This run uses the IHP SG13G2 PDK with a modified .lib file. The gates' delay, capacitance and power values were changed, so the results differ from those of the original IHP SG13G2. The other PDK files (.lef, .gds, wire RC) are unchanged.

===== src/rtl/dma_transfer_sequencer.sv =====
// dma_transfer_sequencer
//   Active-cycle sequencer of an 8237A-compatible DMA controller. Accepts the
//   winning channel from the priority block, runs the HRQ/HLDA handshake and
//   walks the SI/S0/S1/S2/S3/SW/S4 transfer states (SC for cascade), driving
//   DACK, AEN, ADSTB, the bus strobes and EOP, and tells the address/count
//   registers when to advance and when a service has ended.
//
// Ports
//   CLK, RESET_N          clock (posedge) / asynchronous active-low reset
//   req_valid, req_grant  pending request and one-hot winning channel
//   ch_mode, ch_xfer      2-bit per-channel mode and transfer type
//   dreq_active           polarity-resolved DREQ per channel
//   HLDA, READY           hold acknowledge, slow-device ready
//   eop_in_n, tc          external EOP (active low), terminal count
//   cmd_disable           controller disable
//   compressed            compressed timing
//   HRQ, dack, AEN, ADSTB hold request, one-hot acknowledge, address controls
//   MEMR_N..IOW_N         active-low bus strobes
//   eop_out_n             active-low EOP driven on the TC transfer
//   upd_strobe, svc_done  advance address/count; service finished
//   svc_ch, busy          channel under service; not idle
module dma_transfer_sequencer #(
    parameter int unsigned NUM_CH = 4
) (
    input  logic                  CLK,
    input  logic                  RESET_N,
    input  logic                  req_valid,
    input  logic [NUM_CH-1:0]     req_grant,
    input  logic [2*NUM_CH-1:0]   ch_mode,
    input  logic [2*NUM_CH-1:0]   ch_xfer,
    input  logic [NUM_CH-1:0]     dreq_active,
    input  logic                  HLDA,
    input  logic                  READY,
    input  logic                  eop_in_n,
    input  logic                  tc,
    input  logic                  cmd_disable,
    input  logic                  compressed,
    output logic                  HRQ,
    output logic [NUM_CH-1:0]     dack,
    output logic                  AEN,
    output logic                  ADSTB,
    output logic                  MEMR_N,
    output logic                  MEMW_N,
    output logic                  IOR_N,
    output logic                  IOW_N,
    output logic                  eop_out_n,
    output logic                  upd_strobe,
    output logic                  svc_done,
    output logic [1:0]            svc_ch,
    output logic                  busy
);

    typedef enum logic [2:0] {ST_SI, ST_S0, ST_S1, ST_S2, ST_S3, ST_SW, ST_S4, ST_SC} state_t;
    typedef enum logic [1:0] {MODE_DEMAND, MODE_SINGLE, MODE_BLOCK, MODE_CASCADE} mode_t;
    typedef enum logic [1:0] {XF_VERIFY, XF_WRITE, XF_READ, XF_VERIFY_ALT} xfer_t;

    state_t      state, state_next;
    mode_t       mode_q;
    xfer_t       xfer_q;
    logic        eop_seen;
    logic        eop_hit;
    logic        done_next;
    logic        launch;
    logic [1:0]  grant_idx;
    logic [1:0]  grant_mode;
    logic [1:0]  grant_xfer;
    logic        dreq_sv;
    logic        rd_win, wr_win, is_rd, is_wr;

    // Decode the one-hot grant into an index and that channel's mode/type.
    always_comb begin
        grant_idx  = '0;
        grant_mode = '0;
        grant_xfer = '0;
        for (int unsigned i = 0; i < NUM_CH; i++) begin
            if (req_grant[i]) begin
                grant_idx  = 2'(i);
                grant_mode = ch_mode[2*i +: 2];
                grant_xfer = ch_xfer[2*i +: 2];
            end
        end
    end

    assign dreq_sv = dreq_active[svc_ch];
    assign launch  = (state == ST_SI) && req_valid && !cmd_disable;
    // EOP counts if it was seen anywhere from S1 up to and including this cycle.
    assign eop_hit = eop_seen | ~eop_in_n;

    always_comb begin
        state_next = state;
        done_next  = 1'b0;
        case (state)
            ST_SI: if (launch) state_next = ST_S0;
            ST_S0: begin
                if (HLDA)
                    state_next = (mode_q == MODE_CASCADE) ? ST_SC : ST_S1;
                else if (!dreq_sv)
                    state_next = ST_SI;
            end
            ST_SC: if (!dreq_sv) state_next = ST_SI;
            ST_S1: state_next = ST_S2;
            ST_S2: begin
                if (compressed)
                    state_next = READY ? ST_S4 : ST_SW;
                else
                    state_next = ST_S3;
            end
            ST_S3: state_next = READY ? ST_S4 : ST_SW;
            ST_SW: state_next = READY ? ST_S4 : ST_SW;
            ST_S4: begin
                if (tc || eop_hit) begin
                    state_next = ST_SI;
                    done_next  = 1'b1;
                end else if (!HLDA) begin
                    state_next = ST_SI;
                end else begin
                    case (mode_q)
                        MODE_BLOCK:  state_next = ST_S1;
                        MODE_DEMAND: state_next = dreq_sv ? ST_S1 : ST_SI;
                        default:     state_next = ST_SI;
                    endcase
                end
            end
            default: state_next = ST_SI;
        endcase
    end

    assign is_rd  = (xfer_q == XF_READ);
    assign is_wr  = (xfer_q == XF_WRITE);
    assign rd_win = state_next inside {ST_S2, ST_S3, ST_SW, ST_S4};
    // Compressed timing skips S3, so the write strobe joins the read strobe in S2.
    assign wr_win = (state_next inside {ST_S3, ST_SW, ST_S4}) ||
                    ((state_next == ST_S2) && compressed);

    always_ff @(posedge CLK or negedge RESET_N) begin
        if (!RESET_N) begin
            state    <= ST_SI;
            svc_ch   <= '0;
            mode_q   <= MODE_DEMAND;
            xfer_q   <= XF_VERIFY;
            eop_seen <= 1'b0;
        end else begin
            state <= state_next;
            if (launch) begin
                svc_ch <= grant_idx;
                mode_q <= mode_t'(grant_mode);
                xfer_q <= xfer_t'(grant_xfer);
            end
            case (state)
                ST_S1:               eop_seen <= ~eop_in_n;
                ST_S2, ST_S3, ST_SW: eop_seen <= eop_hit;
                default:             eop_seen <= eop_seen;
            endcase
        end
    end

    // Outputs are registered from the next state so they line up with the state.
    always_ff @(posedge CLK or negedge RESET_N) begin
        if (!RESET_N) begin
            HRQ        <= 1'b0;
            busy       <= 1'b0;
            dack       <= '0;
            AEN        <= 1'b0;
            ADSTB      <= 1'b0;
            MEMR_N     <= 1'b1;
            MEMW_N     <= 1'b1;
            IOR_N      <= 1'b1;
            IOW_N      <= 1'b1;
            eop_out_n  <= 1'b1;
            upd_strobe <= 1'b0;
            svc_done   <= 1'b0;
        end else begin
            HRQ        <= (state_next != ST_SI);
            busy       <= (state_next != ST_SI);
            dack       <= (state_next inside {ST_SC, ST_S2, ST_S3, ST_SW, ST_S4}) ?
                          (NUM_CH'(1) << svc_ch) : '0;
            AEN        <= state_next inside {ST_S1, ST_S2, ST_S3, ST_SW, ST_S4};
            ADSTB      <= (state_next == ST_S1);
            MEMR_N     <= !(is_rd && rd_win);
            IOR_N      <= !(is_wr && rd_win);
            IOW_N      <= !(is_rd && wr_win);
            MEMW_N     <= !(is_wr && wr_win);
            eop_out_n  <= !((state_next == ST_S4) && tc);
            upd_strobe <= (state_next == ST_S4);
            svc_done   <= done_next;
        end
    end

endmodule


===== config.mk =====
export PLATFORM = ihp-sg13g2
export DESIGN_NAME = dma_transfer_sequencer
export DESIGN_NICKNAME = d
export VERILOG_FILES = /design/src/rtl/dma_transfer_sequencer.sv
export SDC_FILE = /design/constraint.sdc
export NUM_CORES = 1
export LEC_CHECK = 0
export BUFFER_PORTS_ARGS = -buffer_cell sg13g2_buf_2
export CAP_MARGIN = 20
export CORE_MARGIN = 20
export CORE_UTILIZATION = 45
export DETAILED_ROUTE_END_ITERATION = 8
export LIB_FILES = /design/modified/sg13g2_stdcell_typ_1p20V_25C.lib
export PLACE_DENSITY = 0.73
export SLEW_MARGIN = 20
export SYNTH_ARGS = -nofsm -noshare
export SYNTH_HDL_FRONTEND = slang
export SYNTH_SLANG_ARGS = --single-unit

===== constraint.sdc =====
create_clock -name CLK -period 1 [get_ports CLK]
set_input_delay 0.2 -clock CLK [delete_from_list [all_inputs] [get_ports CLK]]
set_output_delay 0.2 -clock CLK [all_outputs]
set_load 0.1 [all_outputs]

===== ihp-sg13g2_excerpts/config.mk =====
# Excerpt of ihp-sg13g2/config.mk
# A value set with ?= is a default, which the design's own settings replace.
export DONT_USE_CELLS += \
sg13g2_lgcp_1 \
sg13g2_sighold \
sg13g2_slgcp_1 \
sg13g2_dfrbp_2
export CORE_MARGIN ?= 17.5
export PLACE_DENSITY ?= 0.65
export MIN_ROUTING_LAYER    ?= Metal2
export MAX_ROUTING_LAYER    ?= Metal5

===== ihp-sg13g2_excerpts/tech.lef =====
# Excerpt of ihp-sg13g2/lef/sg13g2_tech.lef
LAYER Metal2
  TYPE ROUTING ;
  DIRECTION VERTICAL ;
  PITCH 0.48 ;
  WIDTH 0.20 ;
END Metal2
LAYER Metal3
  TYPE ROUTING ;
  DIRECTION HORIZONTAL ;
  PITCH 0.42 ;
  WIDTH 0.20 ;
END Metal3
LAYER Metal4
  TYPE ROUTING ;
  DIRECTION VERTICAL ;
  PITCH 0.48 ;
  WIDTH 0.20 ;
END Metal4
LAYER Metal5
  TYPE ROUTING ;
  DIRECTION HORIZONTAL ;
  PITCH 0.42 ;
  WIDTH 0.20 ;
END Metal5
# Excerpt of ihp-sg13g2/lef/sg13g2_stdcell.lef
SITE CoreSite
  CLASS CORE ;
  SIZE 0.48 BY 3.78 ;
END CoreSite

===== ihp-sg13g2_excerpts/setRC.tcl =====
# Excerpt of ihp-sg13g2/setRC.tcl
# kohm/um and pF/um, for estimates until the routed wires are extracted.
set_layer_rc -layer Metal2 -resistance 2.53519E-03 -capacitance 1.69121E-04
set_layer_rc -layer Metal3 -resistance 1.54329E-03 -capacitance 1.82832E-04
set_layer_rc -layer Metal4 -resistance 6.31424E-04 -capacitance 1.66454E-04
set_layer_rc -layer Metal5 -resistance 6.84051E-04 -capacitance 8.57431E-05
set_wire_rc -signal -resistance 2.07259E-03 -capacitance 1.73072E-04
set_wire_rc -clock -resistance 2.48603E-03 -capacitance 1.44812E-04

===== ihp-sg13g2_excerpts/modified/cells.lib =====
/* Modified .lib (not the original IHP SG13G2 values) */
/* Excerpt of the modified library that the flow read. It holds, for a selection of cell families,
   the type with the most total area after synthesis (run 1). Some cells of the worst setup path
   after synthesis (run 1) are included. Some of that path's arcs have their delay table, with only
   the index points near the path's slews and loads. Of an arc's conditions, only those that set its
   delay on the path are kept. Further tables are examples, with their first few index points only.
   Other cells, attributes and tables are omitted. */
/* /design/modified/sg13g2_stdcell_typ_1p20V_25C.lib (modified) */
library (sg13g2_stdcell_typ_1p20V_25C) {
  delay_model : table_lookup;
  capacitive_load_unit (1,pf);
  leakage_power_unit : "1pW";
  time_unit : "1ns";
  voltage_unit : "1V";
  nom_voltage : 1.2;
  power_lut_template (POWER_7x7ds1) {
    variable_1 : input_transition_time;
    variable_2 : total_output_net_capacitance;
  }
  lu_table_template (TIMING_DELAY_7x7ds1) {
    variable_1 : input_net_transition;
    variable_2 : total_output_net_capacitance;
  }
  power_lut_template (passive_POWER_7x1ds1) {
    variable_1 : input_transition_time;
  }
  cell (sg13g2_a21oi_1) {
    area : 9.072;
    cell_leakage_power : 96.1607;
    pin (Y) {
      direction : "output";
      function : "!((A1*A2)+B1)";
      timing () {
        related_pin : "A1";
        timing_sense : negative_unate;
        timing_type : combinational;
        cell_rise (TIMING_DELAY_7x7ds1) {
          index_1 ("0.0186, 0.0966, 0.174");
          index_2 ("0.001, 0.0234");
          values ( \
            "0.0623906, 0.237675", \
            "0.0966216, 0.280845", \
            "0.11536, 0.317141" \
          );
        }
      }
      internal_power () {
        related_pin : "B1";
        rise_power (POWER_7x7ds1) {
          index_1 ("0.0186, 0.0966");
          index_2 ("0.001, 0.0234");
          values ( \
            "0.00286621, 0.00343808", \
            "0.00279024, 0.00312001" \
          );
        }
      }
    }
    pin (A1) {
      direction : "input";
      capacitance : 0.00301392;
      rise_capacitance : 0.00298592;
      fall_capacitance : 0.00304192;
    }
    pin (A2) {
      direction : "input";
      capacitance : 0.00304949;
      rise_capacitance : 0.00309582;
      fall_capacitance : 0.00300316;
    }
    pin (B1) {
      direction : "input";
      capacitance : 0.00287829;
      rise_capacitance : 0.0029488;
      fall_capacitance : 0.00280779;
    }
  }
  cell (sg13g2_and3_1) {
    area : 12.7008;
    cell_leakage_power : 102.663;
    pin (X) {
      direction : "output";
      function : "(A*B*C)";
      timing () {
        related_pin : "C";
        timing_sense : positive_unate;
        timing_type : combinational;
        cell_fall (TIMING_DELAY_7x7ds1) {
          index_1 ("0.0186, 0.0966, 0.174");
          index_2 ("0.001, 0.0234");
          values ( \
            "0.0601386, 0.111193", \
            "0.0936103, 0.14529", \
            "0.116295, 0.16917" \
          );
        }
      }
    }
    pin (A) {
      direction : "input";
      capacitance : 0.001775;
      rise_capacitance : 0.00177002;
      fall_capacitance : 0.00177998;
    }
    pin (B) {
      direction : "input";
      capacitance : 0.00176009;
      rise_capacitance : 0.00178957;
      fall_capacitance : 0.0017306;
    }
    pin (C) {
      direction : "input";
      capacitance : 0.00176574;
      rise_capacitance : 0.00180363;
      fall_capacitance : 0.00172784;
    }
  }
  cell (sg13g2_buf_1) {
    area : 7.2576;
    cell_leakage_power : 75.0156;
    pin (X) {
      direction : "output";
      function : "A";
      timing () {
        related_pin : "A";
        timing_sense : positive_unate;
        timing_type : combinational;
        cell_rise (TIMING_DELAY_7x7ds1) {
          index_1 ("0.0186, 0.0966, 0.174");
          index_2 ("0.001, 0.0234, 0.039");
          values ( \
            "0.052683, 0.122234, 0.168424", \
            "0.0879528, 0.158182, 0.204448", \
            "0.110015, 0.181026, 0.227204" \
          );
        }
      }
    }
    pin (A) {
      direction : "input";
      capacitance : 0.00228602;
      rise_capacitance : 0.00231566;
      fall_capacitance : 0.00225639;
    }
  }
  cell (sg13g2_dfrbpq_1) {
    area : 48.9888;
    cell_leakage_power : 352.256;
    pin (Q) {
      direction : "output";
      function : "IQ";
      timing () {
        related_pin : "CLK";
        timing_sense : non_unate;
        timing_type : rising_edge;
        cell_rise (TIMING_DELAY_7x7ds1) {
          index_1 ("0.0186, 0.0966");
          index_2 ("0.108, 0.18");
          values ( \
            "0.333087, 0.478487", \
            "0.360815, 0.506307" \
          );
        }
      }
    }
    pin (CLK) {
      direction : "input";
      capacitance : 0.00229883;
      rise_capacitance : 0.00246456;
      fall_capacitance : 0.00210549;
      internal_power () {
        rise_power (passive_POWER_7x1ds1) {
          index_1 ("0.0186, 0.0966");
          values ( \
            "0.0114887, 0.0110869" \
          );
        }
      }
    }
    pin (D) {
      direction : "input";
      capacitance : 0.00117828;
      rise_capacitance : 0.00116991;
      fall_capacitance : 0.00118667;
    }
    pin (RESET_B) {
      direction : "input";
      capacitance : 0.00422193;
      rise_capacitance : 0.00423017;
      fall_capacitance : 0.00421506;
    }
    ff (IQ,IQN) {
      clear : "RESET_B'";
      clocked_on : "CLK";
      next_state : "D";
    }
  }
  cell (sg13g2_inv_1) {
    area : 5.4432;
    cell_leakage_power : 68.6735;
    pin (Y) {
      direction : "output";
      function : "!(A)";
      timing () {
        related_pin : "A";
        timing_sense : negative_unate;
        timing_type : combinational;
        cell_rise (TIMING_DELAY_7x7ds1) {
          index_1 ("0.0186, 0.0966, 0.174");
          index_2 ("0.001, 0.0234, 0.039");
          values ( \
            "0.0261172, 0.107819, 0.162734", \
            "0.0505884, 0.161771, 0.218874", \
            "0.0628133, 0.204508, 0.268271" \
          );
        }
      }
    }
    pin (A) {
      direction : "input";
      capacitance : 0.0028101;
      rise_capacitance : 0.00286082;
      fall_capacitance : 0.0027594;
    }
  }
  cell (sg13g2_mux2_2) {
    area : 19.9584;
    cell_leakage_power : 197.947;
    pin (X) {
      direction : "output";
      function : "(!S*A0)+(S*A1)";
    }
    pin (A0) {
      direction : "input";
      capacitance : 0.00188501;
      rise_capacitance : 0.00191185;
      fall_capacitance : 0.00185817;
    }
    pin (A1) {
      direction : "input";
      capacitance : 0.00195518;
      rise_capacitance : 0.00198212;
      fall_capacitance : 0.00192825;
    }
    pin (S) {
      direction : "input";
      capacitance : 0.00342868;
      rise_capacitance : 0.00346025;
      fall_capacitance : 0.00339711;
    }
  }
  cell (sg13g2_mux4_1) {
    area : 38.1024;
    pin (X) {
      direction : "output";
      function : "(A0*(!S0*!S1))+(A1*(S0*!S1))+(A2*(!S0*S1))+(A3*(S0*S1))";
      timing () {
        related_pin : "S0";
        timing_sense : negative_unate;
        timing_type : combinational;
        when : "(A2 * !A3 * S1)";
        cell_fall (TIMING_DELAY_7x7ds1) {
          index_1 ("0.3294, 0.6408");
          index_2 ("0.001, 0.0234");
          values ( \
            "0.31169, 0.396241", \
            "0.369987, 0.454819" \
          );
        }
      }
    }
    pin (A0) {
      direction : "input";
      capacitance : 0.00189203;
      rise_capacitance : 0.0019216;
      fall_capacitance : 0.00186247;
    }
    pin (A1) {
      direction : "input";
      capacitance : 0.00187662;
      rise_capacitance : 0.00190437;
      fall_capacitance : 0.00184888;
    }
    pin (A2) {
      direction : "input";
      capacitance : 0.00189111;
      rise_capacitance : 0.0019195;
      fall_capacitance : 0.00186272;
    }
    pin (A3) {
      direction : "input";
      capacitance : 0.00193311;
      rise_capacitance : 0.00196071;
      fall_capacitance : 0.00190551;
    }
    pin (S0) {
      direction : "input";
      capacitance : 0.00560917;
      rise_capacitance : 0.00668485;
      fall_capacitance : 0.00453349;
    }
    pin (S1) {
      direction : "input";
      capacitance : 0.00341227;
      rise_capacitance : 0.00344984;
      fall_capacitance : 0.0033747;
    }
  }
  cell (sg13g2_nand2b_1) {
    area : 9.072;
    cell_leakage_power : 81.0293;
    pin (Y) {
      direction : "output";
      function : "!(!A_N*B)";
    }
    pin (A_N) {
      direction : "input";
      capacitance : 0.00163679;
      rise_capacitance : 0.00165863;
      fall_capacitance : 0.00161495;
    }
    pin (B) {
      direction : "input";
      capacitance : 0.00220852;
      rise_capacitance : 0.00229491;
      fall_capacitance : 0.00212214;
    }
  }
  cell (sg13g2_nand3_1) {
    area : 9.072;
    pin (Y) {
      direction : "output";
      function : "!(A*B*C)";
      timing () {
        related_pin : "A";
        timing_sense : negative_unate;
        timing_type : combinational;
        cell_fall (TIMING_DELAY_7x7ds1) {
          index_1 ("0.0186, 0.0966, 0.174");
          index_2 ("0.001, 0.0234");
          values ( \
            "0.0601836, 0.246933", \
            "0.0951062, 0.297401", \
            "0.117317, 0.345691" \
          );
        }
      }
    }
    pin (A) {
      direction : "input";
      capacitance : 0.00210223;
      rise_capacitance : 0.00212849;
      fall_capacitance : 0.00207597;
    }
    pin (B) {
      direction : "input";
      capacitance : 0.00219693;
      rise_capacitance : 0.00227388;
      fall_capacitance : 0.00211997;
    }
    pin (C) {
      direction : "input";
      capacitance : 0.00217479;
      rise_capacitance : 0.00226318;
      fall_capacitance : 0.00208641;
    }
  }
  cell (sg13g2_nand3b_1) {
    area : 12.7008;
    pin (Y) {
      direction : "output";
      function : "!(!A_N*B*C)";
      timing () {
        related_pin : "A_N";
        timing_sense : positive_unate;
        timing_type : combinational;
        cell_fall (TIMING_DELAY_7x7ds1) {
          index_1 ("0.0186, 0.0966");
          index_2 ("0.001, 0.0234, 0.039");
          values ( \
            "0.104323, 0.293258, 0.421108", \
            "0.147561, 0.336523, 0.464738" \
          );
        }
      }
    }
    pin (A_N) {
      direction : "input";
      capacitance : 0.00162247;
      rise_capacitance : 0.00164434;
      fall_capacitance : 0.00160059;
    }
    pin (B) {
      direction : "input";
      capacitance : 0.00217036;
      rise_capacitance : 0.00224752;
      fall_capacitance : 0.00209319;
    }
    pin (C) {
      direction : "input";
      capacitance : 0.00218258;
      rise_capacitance : 0.00227114;
      fall_capacitance : 0.00209403;
    }
  }
  cell (sg13g2_nor3_1) {
    area : 9.072;
    cell_leakage_power : 104.593;
    pin (Y) {
      direction : "output";
      function : "!(A+B+C)";
      timing () {
        related_pin : "A";
        timing_sense : negative_unate;
        timing_type : combinational;
        cell_rise (TIMING_DELAY_7x7ds1) {
          index_1 ("0.0186, 0.0966, 0.174");
          index_2 ("0.001, 0.0234, 0.039");
          values ( \
            "0.0744636, 0.267334, 0.399778", \
            "0.0992698, 0.293894, 0.426753", \
            "0.114335, 0.314943, 0.448009" \
          );
        }
      }
      internal_power () {
        related_pin : "C";
        rise_power (POWER_7x7ds1) {
          index_1 ("0.0186, 0.0966, 0.174");
          index_2 ("0.001, 0.0234");
          values ( \
            "0.002871, 0.00318681", \
            "0.00274053, 0.00297946", \
            "0.00285435, 0.00292557" \
          );
        }
      }
    }
    pin (A) {
      direction : "input";
      capacitance : 0.00240878;
      rise_capacitance : 0.0023761;
      fall_capacitance : 0.00244146;
    }
    pin (B) {
      direction : "input";
      capacitance : 0.00241781;
      rise_capacitance : 0.00241012;
      fall_capacitance : 0.0024255;
    }
    pin (C) {
      direction : "input";
      capacitance : 0.00231901;
      rise_capacitance : 0.00238094;
      fall_capacitance : 0.00225707;
    }
  }
  cell (sg13g2_o21ai_1) {
    area : 9.072;
    cell_leakage_power : 125.374;
    pin (Y) {
      direction : "output";
      function : "!((A1+A2)*B1)";
      timing () {
        related_pin : "A2";
        timing_sense : negative_unate;
        timing_type : combinational;
        cell_rise (TIMING_DELAY_7x7ds1) {
          index_1 ("0.0186, 0.0966, 0.174");
          index_2 ("0.001, 0.0234");
          values ( \
            "0.0760289, 0.281273", \
            "0.114267, 0.32759", \
            "0.141105, 0.372834" \
          );
        }
      }
    }
    pin (A1) {
      direction : "input";
      capacitance : 0.00232637;
      rise_capacitance : 0.00239028;
      fall_capacitance : 0.00226245;
    }
    pin (A2) {
      direction : "input";
      capacitance : 0.00230501;
      rise_capacitance : 0.002434;
      fall_capacitance : 0.00217603;
    }
    pin (B1) {
      direction : "input";
      capacitance : 0.00221464;
      rise_capacitance : 0.00227674;
      fall_capacitance : 0.00215255;
    }
  }
  cell (sg13g2_or4_1) {
    area : 14.5152;
    cell_leakage_power : 69.501;
    pin (X) {
      direction : "output";
      function : "(A+B+C+D)";
      timing () {
        related_pin : "A";
        timing_sense : positive_unate;
        timing_type : combinational;
        cell_rise (TIMING_DELAY_7x7ds1) {
          index_1 ("0.0186, 0.0966, 0.174");
          index_2 ("0.001, 0.0234, 0.039");
          values ( \
            "0.075656, 0.153654, 0.203141", \
            "0.123906, 0.201732, 0.251236", \
            "0.157247, 0.236457, 0.28578" \
          );
        }
      }
    }
    pin (A) {
      direction : "input";
      capacitance : 0.00170798;
      rise_capacitance : 0.00171667;
      fall_capacitance : 0.00169929;
    }
    pin (B) {
      direction : "input";
      capacitance : 0.00164812;
      rise_capacitance : 0.00167129;
      fall_capacitance : 0.00162496;
    }
    pin (C) {
      direction : "input";
      capacitance : 0.0016265;
      rise_capacitance : 0.00166014;
      fall_capacitance : 0.00159286;
    }
    pin (D) {
      direction : "input";
      capacitance : 0.00157231;
      rise_capacitance : 0.00164114;
      fall_capacitance : 0.00150349;
    }
  }
  cell (sg13g2_xnor2_1) {
    area : 14.5152;
    cell_leakage_power : 208.401;
    pin (Y) {
      direction : "output";
      function : "!(A^B)";
      timing () {
        related_pin : "A";
        timing_sense : non_unate;
        timing_type : combinational;
        cell_rise (TIMING_DELAY_7x7ds1) {
          index_1 ("0.0186, 0.0966, 0.174");
          index_2 ("0.001, 0.0234");
          values ( \
            "0.0538521, 0.184551", \
            "0.0811184, 0.216397", \
            "0.0980567, 0.243903" \
          );
        }
      }
    }
    pin (A) {
      direction : "input";
      capacitance : 0.00466609;
      rise_capacitance : 0.00469363;
      fall_capacitance : 0.00463854;
    }
    pin (B) {
      direction : "input";
      capacitance : 0.0042233;
      rise_capacitance : 0.00424098;
      fall_capacitance : 0.00420562;
    }
  }
}

# results with the modified .lib
Yosys cells after proc, flatten, opt, wreduce, memory -nomap -nowiden. Cells that the tools add are included.

Output and inout port bits: 17. Register bits: 24. Word-level logic and storage cells: 91. Input bits: 33.

Reductions and logical operators: 26. Multiplexer cells: 28. Shifts and indexed selects: 1. Order comparisons: 1. Bitwise operators: 2. Eq/ne operators: 17.

Operator list (count): two-way mux 2 bit (15); equality test 3 bit, second input constant (8); case mux 3 bit (7 select lines) (1); equality test 3 x 2 -> 1 bit, second input constant (4); two-way mux 3 bit (4); nonzero test 5 bit (2); logical AND 1 bit (8); equality test 2 bit, second input constant (3); zero test 1 bit (6); nonzero test 3 bit (2); two-way mux 1 bit (4); two-way mux 4 bit (1); case mux 2 bit (2 select lines) (1); nonzero test 4 bit (1); << shifter 1 x 2 -> 4 bit, first input constant (1); equality test 3 x 1 -> 1 bit, second input constant (1); zero test 3 bit (1); less-than comparator 2 x 3 -> 1 bit, second input constant (1); OR reduction 3 bit (1); binary-select mux 1 bit (select 2 bit) (1); equality test 2 x 1 -> 1 bit, second input constant (1); zero test 2 bit (1); logical OR 1 bit (2); case mux 1 bit (2 select lines) (1); other kinds (4) (4).

Logic depth before layout (Yosys ltp). Gate-level depths: netlist (run 1).

Depth in word-level cells: 12. Gate-level depth with buffers: 6. Depth with buffers taken out: 5.

Worst setup path before layout (run 1). Ideal clock, no wire load.

Kind: register to register. From: register svc_ch[0]. To: register busy. Required time: 0.894 ns. Stages on the path, launching flop included: 6. Arrival time: 1.151 ns. Setup time: 0.106 ns. Setup slack: -0.256 ns. Period minus slack after synthesis: 1.256 ns. Path buffers: 0. Cell sequence: dfrbpq_1 mux4_1 and3_1 o21ai_1 nand3_1 nand3b_1.

Elaborated cells between the ends (all ways): 10. Classes of those cells: 9 x mux; 1 x reduce/logical.

RTL lines: from (decl) (line 49) `output logic [1:0] svc_ch,`; from (signal assigned) (line 145) `svc_ch <= grant_idx;`; binary-select mux 1 bit (select 2 bit) (*) (line 84) `assign dreq_sv = dreq_active[svc_ch];`; two-way mux 1 bit (not written as such) (*) (line 84); two-way mux 3 bit (*) (line 97, 100); two-way mux 3 bit (line 95) `if (HLDA)`; case mux 3 bit (7 select lines) (*) (line 92) `case (state)`; via state_next[0] (line 57) `state_t state, state_next;`; nonzero test 3 bit (*) (line 174) `busy <= (state_next != ST_SI);`; to (signal assigned) (line 174); to (decl) (line 50) `output logic busy`.

Mark *: on every way through the listed nets, which the timed path passes. The rest lies on a longest branch. The select of a mux whose other input is x is not followed. A chain may end at the register's enable or synchronous reset.

Worst setup path after layout (run 1).
From: register state[2]. To: register busy.

Cells in the longest elaborated chain, start to end: 6. Elaborated cells between the ends (all ways): 16. Classes of those cells: 7 x eq/ne; 4 x mux; 5 x reduce/logical.

Ends and longest elaborated chain: from (decl) (line 57); from (signal assigned) (line 143) `state <= state_next;`; zero test 3 bit (line 85, 92); logical AND 1 bit (2 in a row) (line 85) `assign launch = (state == ST_SI) && req_valid && !cmd_disable;`; two-way mux 3 bit (line 93) `ST_SI: if (launch) state_next = ST_S0;`; case mux 3 bit (7 select lines) (*) (line 92); via state_next[0] (line 57); nonzero test 3 bit (*) (line 174).

Mark *: on every way through the listed nets, which the timed path passes. The rest lies on a longest branch.

Use of the excerpt's cells after synthesis (run 1).
Cells by type: dfrbpq_1 (count 24, area 1175.7 sq um); a21oi_1 (count 20, area 181.4 sq um); nor3_1 (count 13, area 117.9 sq um); inv_1 (count 16, area 87.1 sq um); o21ai_1 (count 9, area 81.6 sq um); nand2b_1 (count 5, area 45.4 sq um); nand3_1 (count 5, area 45.4 sq um); mux2_2 (count 2, area 39.9 sq um); and3_1 (count 3, area 38.1 sq um); mux4_1 (count 1, area 38.1 sq um); buf_1 (count 4, area 29.0 sq um); nand3b_1 (count 2, area 25.4 sq um); or4_1 (count 1, area 14.5 sq um); xnor2_1 (count 1, area 14.5 sq um); other types (7) (count 32, area 290.3 sq um); total (count 138, area 2224.5 sq um).

Cell delays on the worst setup path before layout (run 1). Ideal clock, no wire load.

Kind: register to register. Clock arrival at the launching flip-flop: 0.0000 ns.

Arcs: dfrbpq_1 (timing arc CLK to Q, edges rise to rise, slew at the input 0.0000 ns, load capacitance 0.1237 pF, arc delay 0.3582 ns); mux4_1 (timing arc S0 to X, edges rise to fall, slew at the input 0.3689 ns, load capacitance 0.0065 pF, arc delay 0.3399 ns); and3_1 (timing arc C to X, edges fall to fall, slew at the input 0.0588 ns, load capacitance 0.0050 pF, arc delay 0.0865 ns); o21ai_1 (timing arc A2 to Y, edges fall to rise, slew at the input 0.0252 ns, load capacitance 0.0043 pF, arc delay 0.1093 ns); nand3_1 (timing arc A to Y, edges rise to fall, slew at the input 0.1035 ns, load capacitance 0.0028 pF, arc delay 0.1134 ns); nand3b_1 (timing arc A_N to Y, edges fall to fall, slew at the input 0.0859 ns, load capacitance 0.0012 pF, arc delay 0.1432 ns).

Arrival time: 1.1505 ns. Required time: 0.8945 ns. Setup slack: -0.2560 ns.

# results with the modified .lib
==> impl_results.md, run 1 <==
* Worst-path clk slew at 0.05 ns
* Tap cells at 0
* Rows at 17
* Pleak at 79.8 nW
* CP Class: flip-flop to flip-flop
* Routed len/inst at 23.7 microns
* Status: complete, but fails checks
* Fin crit period at 1.13 ns
* Dpl cells at 211
* Vias at 1320
* First-pass GRT wire length at 8.18 mm
* Detailed Route Iter0 Violations at 132
* Max-fanout violation count at 0
* TritonCTS clock tree: done
* Skew final at 0.00939 ns
* Num CTS Buffers at 5
* Vias/cell at 5.67
* Type of origin of the critical path: flip-flop
* Ant. Diodes at 0
* Largest family of logic cells by synthesized area: simple AND/OR/NAND/NOR gates
* Clock Sinks at 24
* Critical-path cell list: buf_1 -> buf_1 -> nor2_2 -> and3_1 -> a21oi_1 -> nand3_1 -> nand3b_1
* Hold Crit Class: input pin to async pin
* DR pass1 iterations at 4
* Leading cell type in the layout, fill and taps excluded: buf_2
* Most frequent cells in the layout: buf_2 (53), buf_1 (42), dfrbpq_1 (21), a21oi_1 (17)
* Net count, final at 265
* Largest net degree at the start of global routing at 9
* HPWL Detailed at 4.37 mm
* Peak VDD IR at 0.0123 V
* Metal2 wire length at 3.06 mm
* CTS max path bufs at 2
* DRC viols at 0
* Failing checks: negative setup slack
* Synth Cell Area at 2220 sq um
* Setup tns final at -0.884 ns
* Required @ worst endpoint at 1.12 ns
* Period utilisation layout at 113%
* Sequential share of the synthesized area at 52.9%
* Fraction of layout cells with a size suffix above 1 at 31.3%
* PortBufs at 49
* Initial antenna violation count at 0
* Root Buffer: buf_4
* Max-slew headroom at 90.7%
* Most frequent cell on the critical path: buf_1
* Die area at 12200 sq um
* Post-Layout Cell Count at 233
* Number of global-route vias before repair at 1229
* Filler cells at 220
* Endpoint class of the critical path: flip-flop
* Critical path arrival at 1.25 ns
* Syn-to-layout area delta at 39.0%
* #FFs+latches synth at 24
* Die extent in x at 110 microns
* Synthesized-area fraction occupied by and/or/nand/nor cells at 22.0%
* GPL Wtd Cong at 0.586
* Max-Cap Viols at 0
* Fmax at 883 MHz
* Top-level I/O count at 50
* Yosys Warn Count at 1
* Worst-path fanout max at 5
* Post-Syn Instances at 138
* Tightest Pin Transition at 0.234 ns
* Pwr Density at 1470 nW/um^2
* CTS HTree Levels at 2
* Post-route setup slack at -0.132 ns
* Final Setup Violations at 13
* Final Max Tran Viols at 0
* Design Power at 4.56 mW
* Metal4 WL at 327 microns
* Highest-delay cell along the critical path: nand3_1
* Total Wirelength at 5.51 mm
* Metal3 routed WL at 2.12 mm
* Initial core utilization at 49.4%
* Hold Vio Cnt, Final at 0
* Xor and xnor area share after synthesis at 0.653%
* RSZ-0062 raised after global routing: true
* Global route overflow at 0
* Mux cell area share after synthesis at 3.51%
* WHS at 0.196 ns
* Synth unique cells at 21
* Die Y at 110 microns
* Syn Nets at 171
* Core area at 4500 sq um
* Clk Latency, worst-skew pair at 0.21 ns
* Antenna-violating nets left at 0
* Compound-Gate Fraction of Synth Area at 15.1%
* DP Worst Slack at -0.227 ns
* Max incr delay on CP at 0.19 ns
* GRT Resource Usage Total at 6.22%
* Avg Cell Area, Syn at 16.1 sq um
## worst paths after layout
check	startpoint	to	slack, ns	cells after the start
worst max register to register	state[2]	busy	-0.13	7
worst max-delay path	state[2]	busy	-0.13	7
min in group CLK	tc	eop_out_n	0.21	3
worst min register to register	svc_ch[1]	dack[0]	0.21	1
max in group asynchronous	RESET_N	IOW_N	0.54	2
worst min-delay path	RESET_N	state[0]	0.20	1
## through the flow
stage               util [%]  instance area, sq um
floorplan                  -                  2230
global placement        63.2                  2840
detailed placement      63.2                  2840
CTS                     67.5                  3040
global route            68.7                  3090
finish                  68.7                  3090
## critical path, delay by kind of cell (launching register included)
kind	cells	cell delay (ns)
AO/OA/AOI/OAI	1	0.11
buffers and inverters	2	0.27
flip-flops	1	0.14
AND/OR/NAND/NOR	4	0.53
## synth_stat cells
master	number	area, sq um
mux2_2	2	39.9
and2_1	4	36.3
buf_4	1	14.5
dfrbpq_1	24	1180
a221oi_1	5	72.6
nand3_1	5	45.4
buf_1	4	29.0
o21ai_1	9	81.6
nand2_1	4	29.0
nor2_2	1	10.9
nand3b_1	2	25.4
or4_1	1	14.5
a21oi_1	20	181
and3_1	3	38.1
nand2b_1	5	45.4
nor3_1	13	118
inv_1	16	87.1
nor2b_1	2	18.1
nor2_1	15	109
xnor2_1	1	14.5
mux4_1	1	38.1
## power breakdown
group          total, mW  internal, mW  switching [mW]
Clock              0.369         0.174           0.195
Combinational       2.13         0.638            1.49
Sequential          2.06          1.93           0.133
Total               4.56          2.74            1.82
## state kept, by name, summed over array words and instances (netlist names), 2 cells and up
register / flops
xfer_q: 2
svc_ch: 2
mode_q: 2
dack: 4
state: 3
## cell type report
cell class	count	area, sq um	area share (%)
clock buffer	8	94.3	3.05
inverter	16	88.9	2.88
multi-input combinational	93	963	31.2
sequential	24	1180	38.2
timing repair buffer	92	764	24.7
## cell families after synthesis
| family | after synthesis |
|---|---|
| AOI/OAI and AO/OA | 34 |
| xor gates and xnor gates | 1 |
| buffers and inverters | 21 |
| DFF | 24 |
| muxes | 3 |
| and+or+nand+nor | 55 |
## repair_timing
action                     CTS  global route
setup endpoints to repair    4            17
pin swaps                    3             7
hold endpoints to repair     0             0
setup buffers               12             5
gates resized for setup      2             8
hold buffers                 0             0
cloned                       0             0
## per-layer routing
layer | up-vias | track usage (%) | share of wire [%]
Metal2 | 583 | 17.1 | 56
Metal5 | - | 0 | 0
Metal3 | 54 | 8.62 | 38
Metal4 | 0 | 0.314 | 5.9
Metal1 | 683 | - | -
Note: power is estimated with default switching activity, not from simulation.
==> run 2, diff against run 1 <==
==> constraint.sdc (replaced) <==
create_clock -name CLK -period 1 [get_ports CLK]
set_input_delay 0.1 -clock CLK [delete_from_list [all_inputs] [get_ports CLK]]
set_output_delay 0.1 -clock CLK [all_outputs]
set_load 0.1 [all_outputs]
# results with the modified .lib
==> run 2 against run 1 <==
  * The flow still finishes with violations (negative setup slack)
  * Critical path depth decreased by 2
  * Utilization fell by 0.73 points
  * Worst hold slack worse by 0.097 ns
  * Register-to-register slack improved by 0.05 ns
  * Combinational power hardly changed
  * Sequential share of layout area increased by 0.47 points
  * Non-clock buffer count fell by 9
  * Final cell count decreased by 3.9%
  * First-iteration DRC count fell by 11%
  * Wire length grew 0.53%
  * Critical path type unchanged
  * Largest power group unchanged
  * Highest routed layer unchanged
==> impl_results.md, run 2 (synthesized netlist as in run 1, its figures left out) <==
* Status: complete, but fails checks
* Failing checks: negative setup slack
* Die extent in x at 110 microns
* Worst-path fanout max at 4
* GRT Resource Usage Total at 6.43%
* DRC viols at 0
* CP Class: flip-flop to flip-flop
* RSZ-0062 raised after global routing: true
* HPWL Detailed at 4.48 mm
* Filler cells at 218
* Die area at 12200 sq um
* WHS at 0.0987 ns
* Max-slew headroom at 90.5%
* Tap cells at 0
* Antenna-violating nets left at 0
* Clk Latency, worst-skew pair at 0.21 ns
* Global route overflow at 0
* Final Setup Violations at 4
* Top reg by flops: dack
* Largest registers: dack: 4 flops, state: 3 flops
* TritonCTS clock tree: done
* DR pass1 iterations at 4
* Largest net degree at the start of global routing at 9
* Leading cell type in the layout, fill and taps excluded: buf_2
* Most frequent cells in the layout: buf_2 (53), buf_1 (32), dfrbpq_1 (20), a21oi_1 (17), inv_1 (16)
* Max-Cap Viols at 0
* Top delay family on crit path: simple AND/OR/NAND/NOR gates
* Critical path arrival at 1.20 ns
* Design Power at 4.56 mW
* Worst Path Buf+Inv at 0
* Peak VDD IR at 0.0108 V
* Max FFs per register at 4
* Vias at 1283
* Period utilisation layout at 108%
* Max-fanout violation count at 0
* Tightest Pin Transition at 0.239 ns
* Fraction of layout cells with a size suffix above 1 at 34.4%
* Total Wirelength at 5.54 mm
* Required @ worst endpoint at 1.11 ns
* CTS max path bufs at 2
* Die Y at 110 microns
* First-pass GRT wire length at 8.50 mm
* Top-level I/O count at 50
* Pleak at 83.3 nW
* Vias/cell at 5.73
* Detailed Route Iter0 Violations at 118
* Fmax at 925 MHz
* Highest-delay cell along the critical path: mux4_1
* Clock Sinks at 24
* Rows at 17
* Number of global-route vias before repair at 1323
* Type of origin of the critical path: flip-flop
* Initial antenna violation count at 0
* Max incr delay on CP at 0.27 ns
* PortBufs at 49
* Num CTS Buffers at 5
* Root Buffer: buf_4
* Post-route setup slack at -0.0813 ns
* Fin crit period at 1.08 ns
* DP Worst Slack at -0.133 ns
* GPL Wtd Cong at 0.583
* Hold Vio Cnt, Final at 0
* Net count, final at 256
* Routed len/inst at 24.7 microns
* Pwr Density at 1490 nW/um^2
* Skew final at 0.00626 ns
* Core area at 4500 sq um
* CTS HTree Levels at 2
* Ant. Diodes at 0
* Initial core utilization at 49.4%
* Endpoint class of the critical path: flip-flop
* Final Max Tran Viols at 0
* Hold Crit Class: input pin to async pin
* Syn-to-layout area delta at 37.5%
* Worst-path clk slew at 0.05 ns
* Critical-path cell list: mux4_1 -> and3_1 -> o21ai_1 -> nand3_1 -> nand3b_1
run 2: repair_timing:
action                                  4_1_cts  5_1_grt
setup buffers                                 6        1
resized for setup                             1       15
pin swaps                                     4        8
hold buffers                                  0        0
endpoints found under the setup margin        4       13
run 2: worst paths after layout:
| path | start | end | slack [ns] | cells after the start |
|---|---|---|---|---|
| setup reg to reg | svc_ch[0] | busy | -0.08 | 5 |
| min in group CLK | tc | eop_out_n | 0.11 | 3 |
| setup / recovery | svc_ch[0] | busy | -0.08 | 5 |
| hold / removal | RESET_N | state[2] | 0.1 | 1 |
| max in group asynchronous | RESET_N | dack[2] | 0.62 | 2 |
| hold reg to reg | xfer_q[1] | IOR_N | 0.21 | 1 |
run 2: per-layer routing:
| metal | GRT usage [%] | routed length (microns) |
|---|---|---|
| Metal5 | 0 | 0 |
| Metal4 | 0.786 | 394 |
| Metal3 | 9.09 | 2150 |
| Metal2 | 17.0 | 3000 |
run 2: area by class of cell:
cell class | instances | area (sq um) | share of cell area, %
clock buffer | 8 | 94.3 | 3.08
inverter | 16 | 87.1 | 2.85
multi-input combinational | 93 | 980 | 32.0
sequential | 24 | 1180 | 38.7
timing repair buffer | 83 | 715 | 23.4
run 2: per-stage QoR:
| stage | utilization [%] | cells | area (sq um) | TNS [ns] |
|---|---|---|---|---|
| floorplan | - | 138 | 2230 | -0.139 |
| global placement | 62.8 | 209 | 2830 | -0.163 |
| detailed placement | 62.8 | 209 | 2830 | -0.291 |
| CTS | 66.1 | 223 | 2980 | -0.105 |
| global route | 67.9 | 224 | 3060 | -0.575 |
| finish | 67.9 | 224 | 3060 | -0.163 |
run 2: power breakdown:
part,total (mW),switching (mW),internal [mW]
logic,2.12,1.49,0.628
clock network,0.370,0.196,0.174
registers,2.07,0.133,1.93
